$ cat src/rtl/div_iter_pkg.sv
`timescale 1ns/1ps
// Shared types for the iterative divider.
package div_iter_pkg;

  // Operation sequencing: accept in idle, one restoring step per cycle in busy, then one
  // result cycle that raises the valid pulse.
  typedef enum logic [1:0] {
    S_IDLE,
    S_BUSY,
    S_RESULT
  } div_iter_state_t;

endpackage

$ cat src/rtl/div_step.sv
`timescale 1ns/1ps
// div_step: one combinational restoring-division iteration.
// Shifts the next dividend bit into the partial remainder and subtracts the divisor;
// the sign of the (W+1)-bit difference decides whether the subtraction is kept.
//   rem      in   W  current partial remainder (always < dsr when dsr != 0)
//   q_msb    in   1  dividend bit being shifted in
//   dsr      in   W  divisor
//   rem_nxt  out  W  partial remainder after this step
//   q_bit    out  1  quotient bit produced by this step
module div_step #(
  parameter int unsigned W = 32
) (
  input  logic [W-1:0] rem,
  input  logic         q_msb,
  input  logic [W-1:0] dsr,
  output logic [W-1:0] rem_nxt,
  output logic         q_bit
);

  logic [W:0] t;
  logic [W:0] d;

  always_comb begin
    t       = {rem, q_msb};
    d       = t - {1'b0, dsr};
    // A borrow out of the top bit means the divisor did not fit: restore.
    q_bit   = ~d[W];
    rem_nxt = d[W] ? t[W-1:0] : d[W-1:0];
  end

endmodule

$ cat src/rtl/div_iter.sv
`timescale 1ns/1ps
// div_iter: multi-cycle radix-2 restoring unsigned divider, W iterations per operation.
// Shares the pass / busy_r / y_vld_r handshake of the iterative multiplier so the two
// datapaths are interchangeable behind the same control logic.
//   clk      in   1  clock
//   rst      in   1  synchronous active-high reset
//   a        in   W  dividend, sampled on an accepted pass
//   b        in   W  divisor, sampled on an accepted pass
//   pass     in   1  start; accepted only while busy_r is low
//   q        out  W  quotient register
//   r        out  W  remainder register
//   y_vld_r  out  1  one-cycle pulse: q and r hold the finished result
//   dbz_r    out  1  last accepted operation had b == 0; held until next accept
//   busy_r   out  1  operation in flight; pass ignored
module div_iter
  import div_iter_pkg::*;
#(
  parameter int unsigned W = 32
) (
  input  logic         clk,
  input  logic         rst,
  input  logic [W-1:0] a,
  input  logic [W-1:0] b,
  input  logic         pass,
  output logic [W-1:0] q,
  output logic [W-1:0] r,
  output logic         y_vld_r,
  output logic         dbz_r,
  output logic         busy_r
);

  localparam int unsigned CntW = $clog2(W);

  div_iter_state_t state_q;
  logic [W-1:0]    q_reg;
  logic [W-1:0]    rem_q;
  logic [W-1:0]    dsr_q;
  logic [CntW-1:0] cnt_q;

  logic [W-1:0]    rem_nxt;
  logic            q_bit;

  // q_reg doubles as the dividend shift register: its MSB feeds the remainder while
  // quotient bits enter at the LSB, so after W steps it holds the full quotient.
  div_step #(
    .W(W)
  ) u_step (
    .rem    (rem_q),
    .q_msb  (q_reg[W-1]),
    .dsr    (dsr_q),
    .rem_nxt(rem_nxt),
    .q_bit  (q_bit)
  );

  always_ff @(posedge clk) begin
    if (rst) begin
      state_q <= S_IDLE;
      q_reg   <= '0;
      rem_q   <= '0;
      dsr_q   <= '0;
      cnt_q   <= '0;
      y_vld_r <= 1'b0;
      dbz_r   <= 1'b0;
      busy_r  <= 1'b0;
    end else begin
      y_vld_r <= 1'b0;
      case (state_q)
        S_IDLE: begin
          if (pass) begin
            q_reg   <= a;
            rem_q   <= '0;
            dsr_q   <= b;
            dbz_r   <= (b == '0);
            cnt_q   <= CntW'(W - 1);
            busy_r  <= 1'b1;
            state_q <= S_BUSY;
          end
        end
        S_BUSY: begin
          rem_q <= rem_nxt;
          q_reg <= {q_reg[W-2:0], q_bit};
          if (cnt_q == '0) begin
            state_q <= S_RESULT;
          end else begin
            cnt_q <= cnt_q - CntW'(1);
          end
        end
        S_RESULT: begin
          y_vld_r <= 1'b1;
          busy_r  <= 1'b0;
          state_q <= S_IDLE;
        end
        default: begin
          busy_r  <= 1'b0;
          state_q <= S_IDLE;
        end
      endcase
    end
  end

  assign q = q_reg;
  assign r = rem_q;

endmodule

$ cat config.mk
export PLATFORM = ihp-sg13g2
export DESIGN_NAME = div_iter
export DESIGN_NICKNAME = d
export VERILOG_FILES = /design/src/rtl/div_iter_pkg.sv /design/src/rtl/div_step.sv /design/src/rtl/div_iter.sv
export SDC_FILE = /design/constraint.sdc
export NUM_CORES = 1
export LEC_CHECK = 0
export BUFFER_PORTS_ARGS = -buffer_cell sg13g2_buf_4
export CAP_MARGIN = 25
export CORE_MARGIN = 20
export CORE_UTILIZATION = 55
export CTS_CLUSTER_DIAMETER = 120
export DETAILED_ROUTE_END_ITERATION = 8
export PLACE_DENSITY = 0.79
export SYNTH_ARGS = -nofsm -noshare
export SYNTH_HDL_FRONTEND = slang
export SYNTH_HIERARCHICAL = 1
export SYNTH_SLANG_ARGS = --single-unit
$ cat constraint.sdc
create_clock -name clk -period 2.9 [get_ports clk]
set_clock_uncertainty 0.1 [all_clocks]
set_input_delay 0.435 -clock clk [delete_from_list [all_inputs] [get_ports clk]]
set_output_delay 0.435 -clock clk [all_outputs]
set_load 0.01 [all_outputs]
==> impl_metrics.yaml, run 1 <==
run_status:
  run_status: "finished, violations left"
  violated_checks: "fanout limit"
synth:
  synth.cell_area_um2: 17500
  synthCells: 1330
  ys_seq_elements: 106
  ys_top_cells_by_area: "sg13g2_dfrbpq_1, sg13g2_mux2_1, sg13g2_nor2_1"
  yosys.cell_types.count: 42
  average_size_of_a_mapped_cell_um2: 13.1
  yosys.area.top_type: "sg13g2_dfrbpq_1"
  ys_seq_area_frac: 0.297
  yosys_warn_count: 4
  netlist.area_leader.share: 0.297
die:
  die_width_um: 218
  fp_rows: 46
  core_um2: 30900
  tapcell.inserted: 0
  initial_core_utilization: 0.565
  die_area_um2: 47600
  die_y_um: 218
  design.portCount: 134
cts:
  numCtsBuffers: 17
  hold_fix_buffers_at_cts: 0
  tritoncts: "done"
  htree_levels: 4
  cts.clk_slew.worst_paths_ps: 30
  cts_max_path_buffers: 2
  clk-insertion-delay-late_ps: 300
  cts_num_sinks: 106
  cts-root-buf: "sg13g2_buf_8"
routing:
  postRouteWirelength_mm: 41.1
  drt_drc_violations_left: 0
  detailedRoute.firstPassIterationCount: 4
  route.antenna.remaining_nets: 0
  wire_per_inst_um: 25.2
  drt_iter0_drc: 723
  dr_total_vias: 10669
  via_count_normalized_by_instance_count: 6.53
place:
  pre_cts_ws_ps: 84.4
  place.detailed.instances: 1606
  gp_routability_congestion: 0.598
  portBuffers: 133
  place.detailed.hpwl_mm: 32.9
worst_setup_path:
  timing.critical_path.cells: "nand2b_1, a21oi_2, nor3_2, a221oi_1, or4_1, a21o_2, a221oi_1, or3_2, a21oi_2, nor2_2, buf_8, buf_1, mux4_1, nand2_1, and2_1, a21o_1"
  ff2ff_setup_slack_ps: 150
  critPathSlowestCell: "sg13g2_or4_1"
  cp-end-kind: "register"
  worstSetupPathType: "register to register"
  critical_path_buf_inv_count: 2
  timing.critical_path.fanout_max: 8
  crit_arrival_ps: 2830
  path_delay_family: "simple AND/OR/NAND/NOR gates"
  cp.required_ps: 2990
  worst_setup_path_start_kind: "register"
  worst_path_largest_cell_delay_ps: 280
sta:
  timing.final.crit_period_ps: 2750
  fin_setup_tns_ps: 0
  timing.final.ws_setup_ps: 151
  timing.final.max_slew_violations: 0
  setup_viol: 0
  final_min_period_over_clock_period: 0.948
  max_clock_freq_ghz: 0.364
  finalHoldViolCount: 0
  timing_worst_slew_pin_value_ps: 396
  maxSlewHeadroom: 0.842
  drv_fanout: 1
grt:
  via_count_of_the_first_global_routing_pass: 10210
  grt_antenna_before_repair: 0
  grt.overflow.total: 0
  grt_start_max_net_pins: 17
  gr_usage_total: 0.113
  grt_pass1_wl_mm: 64.9
cells_and_area:
  ratio_of_cells_with_drive_above_1_in_the_final_layout: 0.118
  stdcell_count: 1635
  postLayoutCoreUtil: 0.676
  antennaDiodeCount: 0
  area_delta_synth_final_pct: 19.6
  final_nets: 1698
worst_hold_path:
  hold_class: "primary input to register"
power_and_ir_drop:
  static-leakage-power_uw: 0.743
  powerDensity_nw_per_um2: 261
  max-vdd-ir-drop_v: 0.0164
run:
  max_cap_viol_count: 0
per-stage QoR:
| stage | power [µW] | area [µm²] | hold WS (ps) |
|---|---|---|---|
| global route | 5700 | 20900 | 181 |
| detailed placement | 4130 | 20000 | 203 |
| floorplan | 3660 | 18200 | 173 |
| global placement | 4090 | 20000 | 194 |
| finish | 5450 | 20900 | 197 |
| CTS | 5420 | 20800 | 173 |
synth_stat cells (all sizes together):
master	instances
xnor2	18
dfrbpq	106
buf	130
and4	10
a221oi	31
or4	13
mux4	1
or3	4
nor2b	33
nand3b	4
nor2	154
inv	43
tiehi	1
mux2	63
and3	9
nor3	80
and2	50
a21oi	102
xor2	12
nand2b	33
o21ai	46
nor4	61
nand3	54
or2	8
a21o	42
nand2	149
nand4	58
a22oi	15
worst paths after layout:
path | depth (start not counted) | endpoint | start
worst max-delay path | 16 | r[16] | dsr_q[6]
worst min-delay path | 2 | q[7] | rst
worst max register to register | 16 | r[16] | dsr_q[6]
worst min register to register | 2 | dsr_q[15] | dsr_q[15]
final cells by class:
type                       count  area (µm²)
clock buffer                  17         749
tie                          106         769
sequential                   106        5200
timing repair buffer         307        3300
inverter                      43         249
clock inverter                 6        32.7
multi-input combinational   1050       10600
fill                        1622       10000
report_power, final:
part	total [µW]	switching (µW)	internal (µW)
logic	1920	1050	870
clock network	1280	447	833
registers	2250	101	2150
layout by cell type (no fill, tap or decap), drive strengths merged, types with 46 or more instances in the layout:
cell,instances
mux2,63
dfrbpq,106
nor2,154
nand2,149
nand4,58
inv,49
buf,324
a21oi,102
o21ai,46
and2,50
nand3,54
nor4,61
nor3,80
tiehi,106
worst reg2reg max path: stages, from the launching register on:
cell	delay (ps)
sg13g2_dfrbpq_1	220
sg13g2_nand2b_1	140
sg13g2_a21oi_2	130
sg13g2_nor3_2	130
sg13g2_a221oi_1	140
sg13g2_or4_1	280
sg13g2_a21o_2	180
sg13g2_a221oi_1	190
sg13g2_or3_2	160
sg13g2_a21oi_2	90
sg13g2_nor2_2	140
sg13g2_buf_8	120
sg13g2_buf_1	150
sg13g2_mux4_1	260
sg13g2_nand2_1	40
sg13g2_and2_1	90
sg13g2_a21o_1	70
repair_timing:
action | in CTS | in global routing
endpoints found under the setup margin | 0 | 31
gates resized for setup | 0 | 13
setup buffers | 0 | 6
cells by family after synthesis:
kind of cell	Yosys count	share of synthesized area
muxes	64	0.0676
AOI/OAI and AO/OA	236	0.143
other	1	0.000416
DFF	106	0.297
xor gates and xnor gates	30	0.0249
buffers and inverters	173	0.0982
and+or+nand+nor	720	0.368
metal layers:
metal / GRT usage / up-vias / routed length, µm
Metal5: 0 / - / 79
Metal2: 0.276 / 4842 / 19200
Metal1: - / 5264 / -
Metal4: 0.00480 / 17 / 2990
Metal3: 0.183 / 546 / 18800
Note: power is estimated with default switching activity, not from simulation.
==> run 2, diff against run 1 <==
--- a/config.mk
+++ b/config.mk
@@ -9,6 +9,7 @@
 export CAP_MARGIN = 25
 export CORE_MARGIN = 20
 export CORE_UTILIZATION = 55
+export CTS_BUF_LIST = sg13g2_buf_8
 export CTS_CLUSTER_DIAMETER = 120
 export DETAILED_ROUTE_END_ITERATION = 8
 export PLACE_DENSITY = 0.79
==> constraint.sdc (replaced) <==
create_clock -name clk -period 3.05 [get_ports clk]
set_clock_uncertainty 0.1 [all_clocks]
set_input_delay 0.4575 -clock clk [delete_from_list [all_inputs] [get_ports clk]]
set_output_delay 0.4575 -clock clk [all_outputs]
set_load 0.01 [all_outputs]
==> run 2 against run 1 <==
  * Maximum frequency down 6.3%
  * First-iteration DRC count down 2.9%
  * Register-to-register slack worse by 30 ps
  * Largest cell class unchanged
  * The run still ends with fanout limit unresolved
  * Sequential share of layout area up 0.62 points
  * Power down 14%
  * Clock power down 40%
  * Flip-flop and latch count unchanged
  * Combinational power down 8%
  * Design area down 2.5%
  * Via count down 2.5%
  * Routed wire length down 1.1%
==> impl_metrics.yaml, run 2 (synthesis gave the netlist of run 1 again) <==
run_status:
  run_status: "finished, violations left"
  violated_checks: "fanout limit"
grt:
  grt.overflow.total: 0
  via_count_of_the_first_global_routing_pass: 10127
  grt_antenna_before_repair: 0
  gr_usage_total: 0.113
  grt_pass1_wl_mm: 64.6
  grt_start_max_net_pins: 17
place:
  detailed_place.area_um2: 19900
  gp_routability_congestion: 0.601
  place.detailed.hpwl_mm: 32.8
  portBuffers: 133
sta:
  timing.final.max_slew_violations: 0
  final_min_period_over_clock_period: 0.962
  setup_viol: 0
  timing_worst_slew_pin_value_ps: 392
  drv_fanout: 1
  maxSlewHeadroom: 0.844
  timing.final.crit_period_ps: 2930
  finalHoldViolCount: 0
  max_clock_freq_ghz: 0.341
die:
  core_um2: 30900
  fp_rows: 46
  die_area_um2: 47600
  design.portCount: 134
  initial_core_utilization: 0.565
  die_width_um: 218
  tapcell.inserted: 0
  die_y_um: 218
worst_hold_path:
  worstHoldStart: "state_q[1]"
  timing.hold.worst_path_depth: 1
  hold_path_end: "busy_r"
  hold_class: "register to register"
cells_and_area:
  final_nets: 1688
  layout.cells.most_common: "sg13g2_buf_1"
  leading_cell_types_in_the_layout_fill_and_taps_excluded: "sg13g2_buf_1, sg13g2_nor2_1, sg13g2_nand2_1"
  ratio_of_cells_with_drive_above_1_in_the_final_layout: 0.106
  final_cell_area_um2: 20400
  postLayoutCoreUtil: 0.659
  antennaDiodeCount: 0
  area_delta_synth_final_pct: 16.5
worst_setup_path:
  worstRegToRegCells: 15
  critical_path.reg2reg.endpoint: "r[12]"
  cp-end-kind: "register"
  worst_path_largest_cell_delay_ps: 300
  cp.required_ps: 3070
  worst_setup_path_start_kind: "register"
  path_delay_family: "simple AND/OR/NAND/NOR gates"
  worst_r2r_startpoint: "dsr_q[6]"
  timing.critical_path.cells: "nand2b_1, a21oi_1, nor3_1, a221oi_1, or4_1, a21o_2, a221oi_1, or3_2, a21oi_2, nor2_2, buf_8, mux2_1, or4_1, and2_1, a21o_1"
  critPathSlowestCell: "sg13g2_or4_1"
  critical_path_buf_inv_count: 1
  timing.critical_path.fanout_max: 8
  crit_arrival_ps: 2950
  ff2ff_setup_slack_ps: 120
  worstSetupPathType: "register to register"
cts:
  cts_repair_resize_count: 0
  cts_num_sinks: 106
  cts_max_path_buffers: 2
  htree_levels: 4
  numCtsBuffers: 17
  hold_fix_buffers_at_cts: 0
  cts-root-buf: "sg13g2_buf_8"
  post-cts-setup-buffers: 0
  tritoncts: "done"
  cts.clk_slew.worst_paths_ps: 40
  clk-insertion-delay-late_ps: 250
routing:
  postRouteWirelength_mm: 40.7
  dr_total_vias: 10407
  drt_drc_violations_left: 0
  detailedRoute.firstPassIterationCount: 5
  via_count_normalized_by_instance_count: 6.40
  wire_per_inst_um: 25.0
  drt_iter0_drc: 702
  route.antenna.remaining_nets: 0
power_and_ir_drop:
  max-vdd-ir-drop_v: 0.00406
  power.internal_uw: 3240
  p_switching_uw: 1440
  pwr-share-comb: 0.379
  static-leakage-power_uw: 0.762
  powerDensity_nw_per_um2: 230
  power_switching_share: 0.307
  p_clk_frac: 0.165
  power.sequential.fraction: 0.457
run:
  max_cap_viol_count: 0
[run 2: changes by cell type in the layout (fill, tap and decap cells not counted), moves of 2 or more]
cell / change
sg13g2_dfrbpq_2: -3
sg13g2_dfrbpq_1: +3
sg13g2_inv_1: +2
sg13g2_buf_8: +13
sg13g2_buf_16: -16
sg13g2_buf_2: -6
[run 2: layout make-up]
| class | instances | area (µm²) |
|---|---|---|
| flip-flops and latches | 106 | 5190 |
| multi-input cells | 1050 | 10500 |
| clock buffers | 17 | 401 |
| fillers | 1635 | 10500 |
| tie cells | 106 | 769 |
| clock inverters | 6 | 32.7 |
| inverters | 43 | 241 |
| repair buffers | 297 | 3170 |
[run 2: worst reg2reg max path, stage by stage, from the launching register on]
cell	delay (ps)
sg13g2_dfrbpq_1	220
sg13g2_nand2b_1	130
sg13g2_a21oi_1	160
sg13g2_nor3_1	190
sg13g2_a221oi_1	160
sg13g2_or4_1	300
sg13g2_a21o_2	180
sg13g2_a221oi_1	200
sg13g2_or3_2	170
sg13g2_a21oi_2	100
sg13g2_nor2_2	210
sg13g2_buf_8	150
sg13g2_mux2_1	160
sg13g2_or4_1	210
sg13g2_and2_1	80
sg13g2_a21o_1	100
[run 2: layer usage]
layer / wire, µm / GRT usage / share of wire
Metal2: 19500 / 0.273 / 0.48
Metal3: 19000 / 0.185 / 0.47
Metal4: 2210 / 0.00249 / 0.054
Metal5: 0 / 0 / 0
[run 2: through the flow]
stage	hold slack, ps	setup WS [ps]	std cells	setup TNS, ps	total power [µW]
floorplan	173	504	1435	0	3480
global placement	192	272	1595	0	3860
detailed placement	190	168	1595	0	3890
CTS	205	144	1618	0	4670
global route	201	-31.4	1625	-138	4920
finish	206	117	1625	0	4680
[run 2: power by group through the flow]
stage          Clock (µW)  Combinational (µW)  Sequential, µW
2_1_floorplan           0                1340            2130
3_3_place_gp            0                1700            2150
3_5_place_dp            0                1730            2160
4_1_cts               787                1740            2140
5_1_grt               834                1940            2150
6_report              771                1770            2140
[run 2: how the worst max path moves through the flow]
stage	startpoint	to	cells past startpoint
CTS	q[31]	r[16]	16
global placement	dsr_q[0]	r[16]	16
global route	dsr_q[6]	r[12]	15
floorplan	r[1]	r[19]	18
detailed placement	q[31]	r[16]	16
finish	dsr_q[6]	r[12]	15
==> run 3, diff against run 2 <==
--- a/config.mk
+++ b/config.mk
@@ -13,6 +13,7 @@
 export CTS_CLUSTER_DIAMETER = 120
 export DETAILED_ROUTE_END_ITERATION = 8
 export PLACE_DENSITY = 0.79
+export REMOVE_ABC_BUFFERS = 1
 export SYNTH_ARGS = -nofsm -noshare
 export SYNTH_HDL_FRONTEND = slang
 export SYNTH_HIERARCHICAL = 1
==> run 3 against run 2 <==
  * Sequential power hardly changed
  * Register-to-register slack improved by 40 ps
  * First-iteration DRC count is 2.6% lower
  * The run still ends with fanout limit unresolved
  * Largest cell class unchanged
  * Clock-buffer cell count did not move
  * Largest power group unchanged
  * Core utilization grew 0.065 points
  * Routed wire length is 1.6% higher
  * Critical path depth grew 2
==> impl_metrics.yaml, run 3 (synthesis gave the netlist of run 1 again) <==
power_and_ir_drop:
  max-vdd-ir-drop_v: 0.00414
  powerDensity_nw_per_um2: 230
  static-leakage-power_uw: 0.765
die:
  die_area_um2: 47600
  design.portCount: 134
  tapcell.inserted: 0
  die_y_um: 218
  fp_rows: 46
  die_width_um: 218
  core_um2: 30900
  initial_core_utilization: 0.565
worst_setup_path:
  timing.critical_path.fanout_max: 8
  crit_start: "dsr_q[6]"
  timing.critical_path.cells: "nand2b_1, a21oi_2, nor3_1, a221oi_1, buf_2, or4_1, a21o_2, a221oi_1, or3_2, a21oi_2, nor2_2, buf_8, buf_4, mux2_1, or3_1, and2_1, a21o_1"
  worst_r2r_startpoint: "dsr_q[6]"
  worstSetupPathType: "register to register"
  worstSetupEndpoint: "r[14]"
  worstRegToRegCells: 17
  cp-end-kind: "register"
  ff2ff_setup_slack_ps: 160
  crit_arrival_ps: 2910
  worst_path_largest_cell_delay_ps: 270
  worst_setup_path_start_kind: "register"
  critPathSlowestCell: "sg13g2_or4_1"
  cp.required_ps: 3070
  critical_path.reg2reg.endpoint: "r[14]"
cells_and_area:
  postLayoutCoreUtil: 0.660
  final_nets: 1688
  area_delta_synth_final_pct: 16.7
  ratio_of_cells_with_drive_above_1_in_the_final_layout: 0.110
  antennaDiodeCount: 0
  layout.cells.most_common: "sg13g2_buf_1"
  final_cell_area_um2: 20400
  leading_cell_types_in_the_layout_fill_and_taps_excluded: "sg13g2_buf_1, sg13g2_nor2_1, sg13g2_nand2_1"
routing:
  dr_total_vias: 10552
  via_count_normalized_by_instance_count: 6.49
  metal2Wirelength_mm: 20.4
  metal4_wirelength_mm: 2.43
  drt_iter0_drc: 684
  wire_per_inst_um: 25.4
  drt_drc_violations_left: 0
  route.antenna.remaining_nets: 0
  metal3RoutedLength_mm: 18.4
  postRouteWirelength_mm: 41.3
  detailedRoute.firstPassIterationCount: 5
place:
  place.detailed.hpwl_mm: 33.1
  gp_routability_congestion: 0.586
  portBuffers: 133
  detailed_place.area_um2: 19900
worst_hold_path:
  hold_class: "register to register"
sta:
  maxSlewHeadroom: 0.812
  timing_worst_slew_pin_value_ps: 472
  max_clock_freq_ghz: 0.346
  timing.final.crit_period_ps: 2890
  finalHoldViolCount: 0
  timing.final.max_slew_violations: 0
  drv_fanout: 1
  final_min_period_over_clock_period: 0.947
  setup_viol: 0
cts:
  cts_max_path_buffers: 2
  hold_fix_buffers_at_cts: 0
  htree_levels: 4
  cts_num_sinks: 106
  cts.clk_slew.worst_paths_ps: 30
  cts-root-buf: "sg13g2_buf_8"
  numCtsBuffers: 17
  clk-insertion-delay-late_ps: 240
  tritoncts: "done"
run_status:
  violated_checks: "fanout limit"
  run_status: "finished, violations left"
grt:
  grt.overflow.total: 0
  grt_antenna_before_repair: 0
  via_count_of_the_first_global_routing_pass: 10038
  gr_usage_total: 0.114
  grt_pass1_wl_mm: 65.3
  grt_start_max_net_pins: 17
run:
  max_cap_viol_count: 0
-- run 3: cell count changes in the layout (fill, tap and decap cells not counted) --
cell            change
sg13g2_buf_1        -4
sg13g2_buf_2        +3
sg13g2_a21o_1       -1
sg13g2_a21o_2       +1
sg13g2_a21oi_1      -1
sg13g2_a21oi_2      +1
sg13g2_buf_4        +1
-- run 3: power breakdown --
group          total (µW)  internal [µW]  switching, µW
combinational        1780            793            990
sequential           2130           2040           93.6
clock                 771            413            357
total                4690           3250           1440
-- run 3: metrics by stage --
stage	hold WS [ps]	setup TNS (ps)	setup slack [ps]	total power, µW	std cells
2_1_floorplan	171	-4990	-272	3280	1305
3_3_place_gp	193	0	235	3850	1594
3_5_place_dp	196	0	107	3890	1594
4_1_cts	205	0	97.5	4660	1617
5_1_grt	222	-6.43	-3.18	4930	1625
6_report	209	0	162	4690	1625
-- run 3: worst min path at each step --
stage                           from  endpoint  depth (start not counted)
after floorplan           state_q[1]    busy_r                          1
after global placement    state_q[1]    busy_r                          1
after detailed placement  state_q[1]    busy_r                          1
after CTS                 state_q[1]    busy_r                          1
after global routing      state_q[1]    busy_r                          1
final                     state_q[1]    busy_r                          1
-- run 3: critical path: cells and delay by family (launching register included) --
kind / cells / cell delay (ps)
multiplexers: 1 / 160
flip-flops: 1 / 210
buffers and inverters: 3 / 350
AND/OR/NAND/NOR: 7 / 1150
AO/OA/AOI/OAI: 6 / 820
-- run 3: final cells by class --
type                       count  area (µm²)
clock buffer                  17         401
sequential                   106        5190
clock inverter                 6        32.7
timing repair buffer         297        3180
inverter                      43         241
multi-input combinational   1050       10600
tie                          106         769
fill                        1644       10500
-- run 3: repair_timing --
item / 4_1_cts / 5_1_grt
endpoints found under the setup margin: 0 / 27
setup buffers: 0 / 8
gates resized for setup: 0 / 4
-- run 3: layer usage --
metal,vias to the layer above,global-route usage,part of all wire
Metal2,4794,0.288,0.49
Metal1,5259,-,-
Metal4,13,0.00148,0.059
Metal3,486,0.179,0.45
Metal5,-,0,0.0019
